`src/rtl/pe_param_pkg.sv`:
```
// Shared types and constants for the parametrised row-stationary PE.
// Holds the FSM state enum, the config field layout and the scratchpad length helpers.
package pe_param_pkg;

  typedef enum logic [2:0] {
    IDLE,
    READ_FILTER,
    READ_IFMAP,
    READ_IPSUM,
    CONV,
    WRITE_OPSUM
  } state_t;

  localparam int CFG_FIELD_W  = 2;
  localparam int CFG_Q_LSB    = 0;
  localparam int CFG_P_LSB    = 2;
  localparam int CFG_RS_LSB   = 4;
  localparam int CFG_U_LSB    = 6;
  localparam int CFG_DW_BIT   = 8;
  localparam int CFG_FR_BIT   = 9;
  localparam int CFG_RELU_BIT = 10;
  localparam int CFG_F_LSB    = 11;

  // Low config fields up to first_row; relu and F are handled separately.
  typedef struct packed {
    logic                   first_row;
    logic                   depthwise;
    logic [CFG_FIELD_W-1:0] u_m1;
    logic [CFG_FIELD_W-1:0] rs_m1;
    logic [CFG_FIELD_W-1:0] p_m1;
    logic [CFG_FIELD_W-1:0] q_m1;
  } cfg_t;

  localparam int IFMAP_LEN_DEF  = 16;
  localparam int FILTER_LEN_DEF = 64;
  localparam int PSUM_LEN_DEF   = 4;

  function automatic int ifmap_len(int q_max, int rs_max);
    return q_max * rs_max;
  endfunction

  function automatic int filter_len(int p_max, int q_max, int rs_max);
    return p_max * q_max * rs_max;
  endfunction

  function automatic int psum_len(int p_max, int q_max);
    return (p_max > q_max) ? p_max : q_max;
  endfunction

  function automatic int cfg_w(int f_w);
    return CFG_F_LSB + f_w;
  endfunction

  function automatic int idx_w(int n);
    return (n > 1) ? $clog2(n) : 1;
  endfunction

endpackage

```
`src/rtl/pe_param_if.sv`:
```
// Stream and control bundle between the PE and its producers/consumer.
// slave is the PE side, master is the driver side.
interface pe_param_if #(
  parameter int DATA_W = 8,
  parameter int LANES  = 4,
  parameter int PSUM_W = 32,
  parameter int CFG_W  = 16
);
  logic                      PE_en;
  logic [CFG_W-1:0]          i_config;
  logic [DATA_W-1:0]         i_zp;
  logic [LANES*DATA_W-1:0]   ifmap;
  logic [LANES*DATA_W-1:0]   filter;
  logic [PSUM_W-1:0]         ipsum;
  logic                      ifmap_valid;
  logic                      filter_valid;
  logic                      ipsum_valid;
  logic                      opsum_ready;
  logic                      ifmap_ready;
  logic                      filter_ready;
  logic                      ipsum_ready;
  logic                      opsum_valid;
  logic [PSUM_W-1:0]         opsum;
  logic                      busy;
  logic                      done;
  logic                      cfg_err;

  modport slave (
    input  PE_en, i_config, i_zp, ifmap, filter, ipsum,
           ifmap_valid, filter_valid, ipsum_valid, opsum_ready,
    output ifmap_ready, filter_ready, ipsum_ready, opsum_valid, opsum,
           busy, done, cfg_err
  );

  modport master (
    output PE_en, i_config, i_zp, ifmap, filter, ipsum,
           ifmap_valid, filter_valid, ipsum_valid, opsum_ready,
    input  ifmap_ready, filter_ready, ipsum_ready, opsum_valid, opsum,
           busy, done, cfg_err
  );
endinterface

```
`src/rtl/pe_param_mac.sv`:
```
// Signed multiply-accumulate: filter (DATA_W) x zero-point-adjusted ifmap (DATA_W+1).
// Product is sign-extended to PSUM_W and added with wrap-around.
module pe_mac #(
  parameter int DATA_W = 8,
  parameter int PSUM_W = 32
) (
  input  logic signed [DATA_W-1:0] a,
  input  logic signed [DATA_W:0]   b,
  input  logic signed [PSUM_W-1:0] acc_in,
  output logic signed [PSUM_W-1:0] acc_out
);
  logic signed [2*DATA_W:0] prod;

  assign prod    = a * b;
  assign acc_out = acc_in + {{(PSUM_W-2*DATA_W-1){prod[2*DATA_W]}}, prod};
endmodule

```
`src/rtl/pe_param.sv`:
```
// Parametrised row-stationary PE: loads filter/ifmap/psum spads, one MAC per cycle, streams opsums.
// Optional macro PE_OPSUM_RELU_EN clamps negative opsums to 0 when cfg relu=1.
module pe_param
  import pe_param_pkg::*;
#(
  parameter int DATA_W = 8,
  parameter int LANES  = 4,
  parameter int PSUM_W = 32,
  parameter int P_MAX  = 4,
  parameter int Q_MAX  = 4,
  parameter int RS_MAX = 4,
  parameter int F_W    = 5
) (
  input logic        clk,
  input logic        rst,
  pe_param_if.slave  bus
);
  localparam int IFMAP_LEN  = ifmap_len(Q_MAX, RS_MAX);
  localparam int FILTER_LEN = filter_len(P_MAX, Q_MAX, RS_MAX);
  localparam int PSUM_LEN   = psum_len(P_MAX, Q_MAX);
  localparam int CFG_W      = cfg_w(F_W);
  localparam int PTR_W      = $clog2(FILTER_LEN + 1);
  localparam int FA_W       = idx_w(FILTER_LEN);
  localparam int IA_W       = idx_w(IFMAP_LEN);
  localparam int PA_W       = idx_w(PSUM_LEN);
  localparam logic [PTR_W-1:0] ONE = PTR_W'(1);

  state_t            state;
  cfg_t              cfg;
  cfg_t              cfg_in;
  logic [F_W-1:0]    f_cfg;
  logic [F_W-1:0]    col_cnt;
  logic [DATA_W-1:0] zp;
  logic [PTR_W-1:0]  ptr, ifm_idx, ps_idx, out_idx;
  logic              done_r, cfg_err_r;

  logic signed [DATA_W-1:0] filter_spad [FILTER_LEN];
  logic signed [DATA_W:0]   ifmap_spad  [IFMAP_LEN];
  logic [PSUM_W-1:0]        psum_spad   [PSUM_LEN];

  logic [PTR_W-1:0]  q_n, rs_n, p_n, u_n, qrs, nf, np_n, uq;
  logic [PSUM_W-1:0] mac_out, opsum_raw, opsum_sel;

  assign cfg_in = cfg_t'(bus.i_config[CFG_FR_BIT:0]);

  assign q_n  = PTR_W'(cfg.q_m1) + ONE;
  assign p_n  = PTR_W'(cfg.p_m1) + ONE;
  assign rs_n = PTR_W'(cfg.rs_m1) + ONE;
  assign u_n  = PTR_W'(cfg.u_m1) + ONE;
  assign qrs  = q_n * rs_n;
  assign nf   = cfg.depthwise ? qrs : p_n * qrs;
  assign np_n = cfg.depthwise ? q_n : p_n;
  assign uq   = u_n * q_n;

  pe_mac #(.DATA_W(DATA_W), .PSUM_W(PSUM_W)) u_mac (
    .a      (filter_spad[FA_W'(ptr)]),
    .b      (ifmap_spad[IA_W'(ifm_idx)]),
    .acc_in (psum_spad[PA_W'(ps_idx)]),
    .acc_out(mac_out)
  );

  always_ff @(posedge clk) begin
    if (rst) begin
      state     <= IDLE;
      cfg       <= '0;
      f_cfg     <= '0;
      zp        <= '0;
      col_cnt   <= '0;
      ptr       <= '0;
      ifm_idx   <= '0;
      ps_idx    <= '0;
      out_idx   <= '0;
      done_r    <= 1'b0;
      cfg_err_r <= 1'b0;
    end else begin
      done_r    <= 1'b0;
      cfg_err_r <= 1'b0;
      case (state)
        IDLE: begin
          // done_r blocks a start in the cycle right after completion
          if (bus.PE_en && !done_r) begin
            cfg     <= cfg_in;
            f_cfg   <= bus.i_config[CFG_W-1:CFG_F_LSB];
            zp      <= bus.i_zp;
            ptr     <= '0;
            out_idx <= '0;
            col_cnt <= '0;
            if (cfg_in.u_m1 > cfg_in.rs_m1) cfg_err_r <= 1'b1;
            else                            state     <= READ_FILTER;
          end
        end
        READ_FILTER: if (bus.filter_valid) begin
          for (int k = 0; k < LANES; k++)
            if (PTR_W'(k) < q_n)
              filter_spad[FA_W'(ptr + PTR_W'(k))] <= bus.filter[k*DATA_W +: DATA_W];
          if (ptr + q_n == nf) begin
            ptr   <= '0;
            state <= READ_IFMAP;
          end else ptr <= ptr + q_n;
        end
        READ_IFMAP: if (bus.ifmap_valid) begin
          for (int k = 0; k < LANES; k++)
            if (PTR_W'(k) < q_n)
              ifmap_spad[IA_W'(ptr + PTR_W'(k))] <=
                {1'b0, bus.ifmap[k*DATA_W +: DATA_W]} - {1'b0, zp};
          if (ptr + q_n == qrs) begin
            ptr   <= '0;
            state <= READ_IPSUM;
          end else ptr <= ptr + q_n;
        end
        READ_IPSUM: begin
          if (cfg.first_row) begin
            for (int j = 0; j < PSUM_LEN; j++) psum_spad[PA_W'(j)] <= '0;
            ptr     <= '0;
            ifm_idx <= '0;
            ps_idx  <= '0;
            state   <= CONV;
          end else if (bus.ipsum_valid) begin
            psum_spad[PA_W'(ptr)] <= bus.ipsum;
            if (ptr + ONE == np_n) begin
              ptr     <= '0;
              ifm_idx <= '0;
              ps_idx  <= '0;
              state   <= CONV;
            end else ptr <= ptr + ONE;
          end
        end
        CONV: begin
          psum_spad[PA_W'(ps_idx)] <= mac_out;
          ptr <= ptr + ONE;
          if (cfg.depthwise) begin
            ifm_idx <= ifm_idx + ONE;
            ps_idx  <= (ps_idx + ONE == q_n) ? '0 : ps_idx + ONE;
          end else if (ifm_idx + ONE == qrs) begin
            ifm_idx <= '0;
            ps_idx  <= ps_idx + ONE;
          end else ifm_idx <= ifm_idx + ONE;
          if (ptr == nf - ONE) begin
            out_idx <= '0;
            state   <= WRITE_OPSUM;
          end
        end
        WRITE_OPSUM: if (bus.opsum_ready) begin
          if (out_idx == np_n - ONE) begin
            out_idx <= '0;
            if (col_cnt == f_cfg) begin
              done_r <= 1'b1;
              state  <= IDLE;
            end else begin
              // slide the window by U columns; only U fresh beats are fetched
              for (int j = 0; j < IFMAP_LEN; j++)
                if (PTR_W'(j) + uq < qrs)
                  ifmap_spad[IA_W'(j)] <= ifmap_spad[IA_W'(PTR_W'(j) + uq)];
                else
                  ifmap_spad[IA_W'(j)] <= '0;
              ptr     <= qrs - uq;
              col_cnt <= col_cnt + F_W'(1);
              state   <= READ_IFMAP;
            end
          end else out_idx <= out_idx + ONE;
        end
        default: state <= IDLE;
      endcase
    end
  end

  assign opsum_raw = psum_spad[PA_W'(out_idx)];

`ifdef PE_OPSUM_RELU_EN
  logic relu_en;
  always_ff @(posedge clk) begin
    if (rst) relu_en <= 1'b0;
    else if (state == IDLE && bus.PE_en && !done_r) relu_en <= bus.i_config[CFG_RELU_BIT];
  end
  assign opsum_sel = (relu_en && opsum_raw[PSUM_W-1]) ? '0 : opsum_raw;
`else
  assign opsum_sel = opsum_raw;
`endif

  assign bus.filter_ready = (state == READ_FILTER);
  assign bus.ifmap_ready  = (state == READ_IFMAP);
  assign bus.ipsum_ready  = (state == READ_IPSUM) && !cfg.first_row;
  assign bus.opsum_valid  = (state == WRITE_OPSUM);
  assign bus.opsum        = (state == WRITE_OPSUM) ? opsum_sel : '0;
  assign bus.busy         = (state != IDLE);
  assign bus.done         = done_r;
  assign bus.cfg_err      = cfg_err_r;
endmodule

```
`src/flat_wrapper.sv`:
```
// flat-port wrapper written by rule: the top's interface ports become plain ports
module pe_param_flat import pe_param_pkg::*;
#(
  parameter int DATA_W = 8,
  parameter int LANES  = 4,
  parameter int PSUM_W = 32,
  parameter int P_MAX  = 4,
  parameter int Q_MAX  = 4,
  parameter int RS_MAX = 4,
  parameter int F_W    = 5
)
  (clk, rst, bus_PE_en, bus_i_config, bus_i_zp, bus_ifmap, bus_filter, bus_ipsum, bus_ifmap_valid, bus_filter_valid, bus_ipsum_valid, bus_opsum_ready, bus_ifmap_ready, bus_filter_ready, bus_ipsum_ready, bus_opsum_valid, bus_opsum, bus_busy, bus_done, bus_cfg_err);
  pe_param_if #(.DATA_W(DATA_W), .LANES(LANES), .PSUM_W(PSUM_W), .CFG_W((16))) bus_i ();
  input logic clk;
  input logic rst;
  input wire logic [$bits(bus_i.PE_en)-1:0] bus_PE_en;
  input wire logic [$bits(bus_i.i_config)-1:0] bus_i_config;
  input wire logic [$bits(bus_i.i_zp)-1:0] bus_i_zp;
  input wire logic [$bits(bus_i.ifmap)-1:0] bus_ifmap;
  input wire logic [$bits(bus_i.filter)-1:0] bus_filter;
  input wire logic [$bits(bus_i.ipsum)-1:0] bus_ipsum;
  input wire logic [$bits(bus_i.ifmap_valid)-1:0] bus_ifmap_valid;
  input wire logic [$bits(bus_i.filter_valid)-1:0] bus_filter_valid;
  input wire logic [$bits(bus_i.ipsum_valid)-1:0] bus_ipsum_valid;
  input wire logic [$bits(bus_i.opsum_ready)-1:0] bus_opsum_ready;
  output wire logic [$bits(bus_i.ifmap_ready)-1:0] bus_ifmap_ready;
  output wire logic [$bits(bus_i.filter_ready)-1:0] bus_filter_ready;
  output wire logic [$bits(bus_i.ipsum_ready)-1:0] bus_ipsum_ready;
  output wire logic [$bits(bus_i.opsum_valid)-1:0] bus_opsum_valid;
  output wire logic [$bits(bus_i.opsum)-1:0] bus_opsum;
  output wire logic [$bits(bus_i.busy)-1:0] bus_busy;
  output wire logic [$bits(bus_i.done)-1:0] bus_done;
  output wire logic [$bits(bus_i.cfg_err)-1:0] bus_cfg_err;
  assign bus_i.PE_en = bus_PE_en;
  assign bus_i.i_config = bus_i_config;
  assign bus_i.i_zp = bus_i_zp;
  assign bus_i.ifmap = bus_ifmap;
  assign bus_i.filter = bus_filter;
  assign bus_i.ipsum = bus_ipsum;
  assign bus_i.ifmap_valid = bus_ifmap_valid;
  assign bus_i.filter_valid = bus_filter_valid;
  assign bus_i.ipsum_valid = bus_ipsum_valid;
  assign bus_i.opsum_ready = bus_opsum_ready;
  assign bus_ifmap_ready = bus_i.ifmap_ready;
  assign bus_filter_ready = bus_i.filter_ready;
  assign bus_ipsum_ready = bus_i.ipsum_ready;
  assign bus_opsum_valid = bus_i.opsum_valid;
  assign bus_opsum = bus_i.opsum;
  assign bus_busy = bus_i.busy;
  assign bus_done = bus_i.done;
  assign bus_cfg_err = bus_i.cfg_err;
  pe_param #(.DATA_W(DATA_W), .LANES(LANES), .PSUM_W(PSUM_W), .P_MAX(P_MAX), .Q_MAX(Q_MAX), .RS_MAX(RS_MAX), .F_W(F_W)) u_core (.clk(clk), .rst(rst), .bus(bus_i));
endmodule
```
`config.mk`:
```
export PLATFORM = asap7
export DESIGN_NAME = pe_param_flat
export DESIGN_NICKNAME = d
export VERILOG_FILES = /design/src/rtl/pe_param_pkg.sv /design/src/rtl/pe_param_if.sv /design/src/rtl/pe_param_mac.sv /design/src/rtl/pe_param.sv /design/src/flat_wrapper.sv
export SDC_FILE = /design/constraint.sdc
export NUM_CORES = 2
export LEC_CHECK = 0
export ABC_CLOCK_PERIOD_IN_PS = 1120
export BUFFER_PORTS_ARGS = -buffer_cell BUFx3_ASAP7_75t_R
export CORE_MARGIN = 2.5
export CORE_UTILIZATION = 55
export CORNER = BC
export DETAILED_ROUTE_END_ITERATION = 10
export PLACE_DENSITY = 0.74
export SYNTH_ARGS = -nofsm -noshare
export SYNTH_HDL_FRONTEND = slang
export SYNTH_SLANG_ARGS = --single-unit
export TNS_END_PERCENT = 50
```
`constraint.sdc`:
```
# times in ps, capacitances in fF
create_clock -name clk -period 1120 [get_ports clk]
set_clock_uncertainty 15 [all_clocks]
set_input_delay 112 -clock clk [delete_from_list [all_inputs] [get_ports clk]]
set_output_delay 112 -clock clk [all_outputs]
set_load 1 [all_outputs]
```
==> flow_metrics.env <==
export IMPL_syn_area_per_cell_um2=0.109
export IMPL_m4WireLength_mm=8.36
export IMPL_die_y_um=52.0
export IMPL_core_area_mm2=0.00219
export IMPL_h_tree_depth=2
export IMPL_postCtsSetupRepairBufs=0
export IMPL_wl_per_cell_um=3.94
export IMPL_critPathMaxStageDelay_ps=85
export IMPL_clock_sinks=859
export IMPL_io_buffer_count=164
export IMPL_fin_crit_sh_pct=95.8
export IMPL_critPathRequiredTime_ps=1175
export IMPL_slowest_stage="OA211x2"
export IMPL_gp_congestion=0.672
export IMPL_wl_m2_mm=11.2
export IMPL_initial_core_util_pct=55.4
export IMPL_die_w_um=52.0
export IMPL_vias=111000
export IMPL_synthCells=11100
export IMPL_netlist_area_leader_share_pct=20.7
export IMPL_endpoint_kind="flop"
export IMPL_ys_flop_type="DFFHQNx1"
export IMPL_yosysUniqueCellTypes=49
export IMPL_overflow=0
export IMPL_slew_headroom_pct=-5.70
export IMPL_postCtsHoldBufs=0
export IMPL_synth_common_cells="2094 x AO21x1, 1117 x BUFx2, 1082 x OA211x2, 859 x DFFHQNx1, 818 x NAND2x1"
export IMPL_grt_max_degree=146
export IMPL_synth_area_leaders="DFFHQNx1 21%, AO21x1 15%, OA211x2 10%"
export IMPL_firstDrtPassIters=6
export IMPL_critPathArrivalTime_ps=1128
export IMPL_finalHoldViolCount=0
export IMPL_fillCellCount=11400
export IMPL_violations="max-capacitance violations, max-slew violations"
export IMPL_yosysMostFrequentCell="AO21x1"
export IMPL_drc_errors=0
export IMPL_cts_repair_resized=0
export IMPL_yosysSeqAreaShare_pct=20.7
export IMPL_ant_nets=0
export IMPL_nets=10500
export IMPL_ios=166
export IMPL_setup_violations_final=0
export IMPL_setup_tns_ps=0
export IMPL_synthArstFlopShare_pct=0
export IMPL_dr_wl_m3_mm=19.3
export IMPL_clock_tree_root_cell="BUFx16f"
export IMPL_min_period_ps=1073
export IMPL_clockBufferDepth=3
export IMPL_critPathMostFrequentCell="MAJx2"
export IMPL_max_cap_violations=1
export IMPL_avgViaCountPerCell=10.3
export IMPL_clk_latency_ps=86
export IMPL_grt_first_pass_wirelength_mm=58.3
export IMPL_hp_class="flop to flop"
export IMPL_max_freq_mhz=932
export IMPL_drv_slew=29
export IMPL_critPathKind="flop to flop"
export IMPL_syn_to_final_growth_pct=-1.19
export IMPL_worst_pin_slew_ps=338
export IMPL_clkTransAtPathRegs_ps=17
export IMPL_worstPathMaxFanout=98
export IMPL_synth_seq_cells=859
export IMPL_grtUsageTotal_pct=17.6
export IMPL_synth_cell_area_mm2=0.00121
export IMPL_synth_warnings=4
export IMPL_drt_total_wl_mm=42.4
export IMPL_critPathLaunchType="flop"
export IMPL_antenna_cells=0
export IMPL_grt_pass1_vias=92300
export IMPL_drtIter0Drc=4000
export IMPL_die_area_mm2=0.00270
export IMPL_syn_nets=11300
export IMPL_numCtsBuffers=50
export IMPL_cts_tree="done"
export IMPL_run_status="finished, violations left"
export IMPL_row_count=173
export IMPL_yosys_area_top_type="DFFHQNx1"
export IMPL_drive_gt1_share_pct=31.0
export IMPL_rsz0062_at_grt="no"
export IMPL_dp_final_hpwl_mm=26.2
## per-stage QoR
step           instances  hold slack, ps  util (%)  setup slack [ps]  area, µm²
5_1_grt            10800            23.8      54.7              33.1       1200
4_1_cts            10800            16.1      54.7              90.4       1200
3_3_place_gp       10700            21.9      53.3              99.9       1170
3_5_place_dp       10700            22.3      53.3              97.0       1170
2_1_floorplan      11100            21.0         -               162       1210
6_report           10800            23.1      54.7              47.2       1200
## flip-flops by register name, summed over array words and instances (netlist names), named ones only
register,flops
u_core.cfg,10
u_core.ptr,7
u_core.bus.cfg_err,1
u_core.bus.done,1
u_core.col_cnt,5
u_core.ifm_idx,7
u_core.ifmap_spad,144
u_core.ps_idx,7
u_core.state,3
u_core.filter_spad,512
u_core.f_cfg,5
u_core.zp,8
u_core.out_idx,7
u_core.psum_spad,128
## cell families after synthesis
kind of cell | Yosys count | synth area share, %
AND/OR/NAND/NOR | 3825 | 27.8
buffers and inverters | 1704 | 9.08
flip-flops | 859 | 20.7
AO/OA/AOI/OAI | 4427 | 38.6
adder cells (fa/ha/maj) | 126 | 1.90
XOR/XNOR | 148 | 1.96
## critical path: cells and delay by family (launching register included)
kind,cells,cell delay (ps)
adders and majority gates,12,352
xor gates and xnor gates,1,21
AOI/OAI and AO/OA,9,303
DFF,1,75
and+or+nand+nor,4,110
buffers and inverters,4,77
## routing by layer
layer	part of all wire, %	vias to the layer above	global-route usage (%)
M7	0.39	-	0.569
M6	0.39	44	0.196
M5	7.6	173	7.83
M4	20	2360	7.82
M3	46	12900	34.7
M2	26	57400	35.3
M1	-	37800	-
## path summary, 6_finish.rpt
path / from / to / slack (ps) / depth (start not counted)
worst max-delay path: flop / u_core.psum_spad[2][28] / 47 / 30
worst min register to register: u_core.ifmap_spad[1][2] / u_core.ifmap_spad[1][2] / 23 / 1
worst max register to register: flop / u_core.psum_spad[2][28] / 47 / 30
worst min-delay path: u_core.ifmap_spad[1][2] / u_core.ifmap_spad[1][2] / 23 / 1
## layout make-up
cell class	count	area [µm²]	area share, %
Clock buffer	76	27.0	2.26
Inverter	552	24.3	2.02
Clock inverter	18	2.93	0.245
Multi-Input combinational cell	8526	852	71.1
Sequential cell	859	251	20.9
Timing Repair Buffer	306	28.5	2.38
Tap cell	433	12.6	1.05
## cell usage in the layout, fill, tap and decap left out, types with 30 or more instances in the layout
cell	synthesis	routed
AND2x2	533	533
AND3x1	755	753
AND4x1	41	41
AO21x1	2094	2094
AO221x1	136	136
AO222x2	38	38
AO22x1	74	74
AO32x1	31	31
AOI211x1	92	92
AOI21x1	131	131
AOI22x1	30	30
BUFx24	0	50
BUFx3	14	283
DFFHQNx1	859	852
FAx1	89	89
INVx1	548	546
MAJx2	37	37
NAND2x1	818	816
NOR2x1	645	645
OA211x2	1082	1082
OA21x2	477	477
OAI21x1	125	125
OR2x2	371	371
OR3x1	604	602
OR4x1	35	35
XNOR2x2	111	111
XOR2x2	32	32
Power is not shown: default switching activity piles up to over one toggle a cycle in this logic, so the estimate is an artifact.
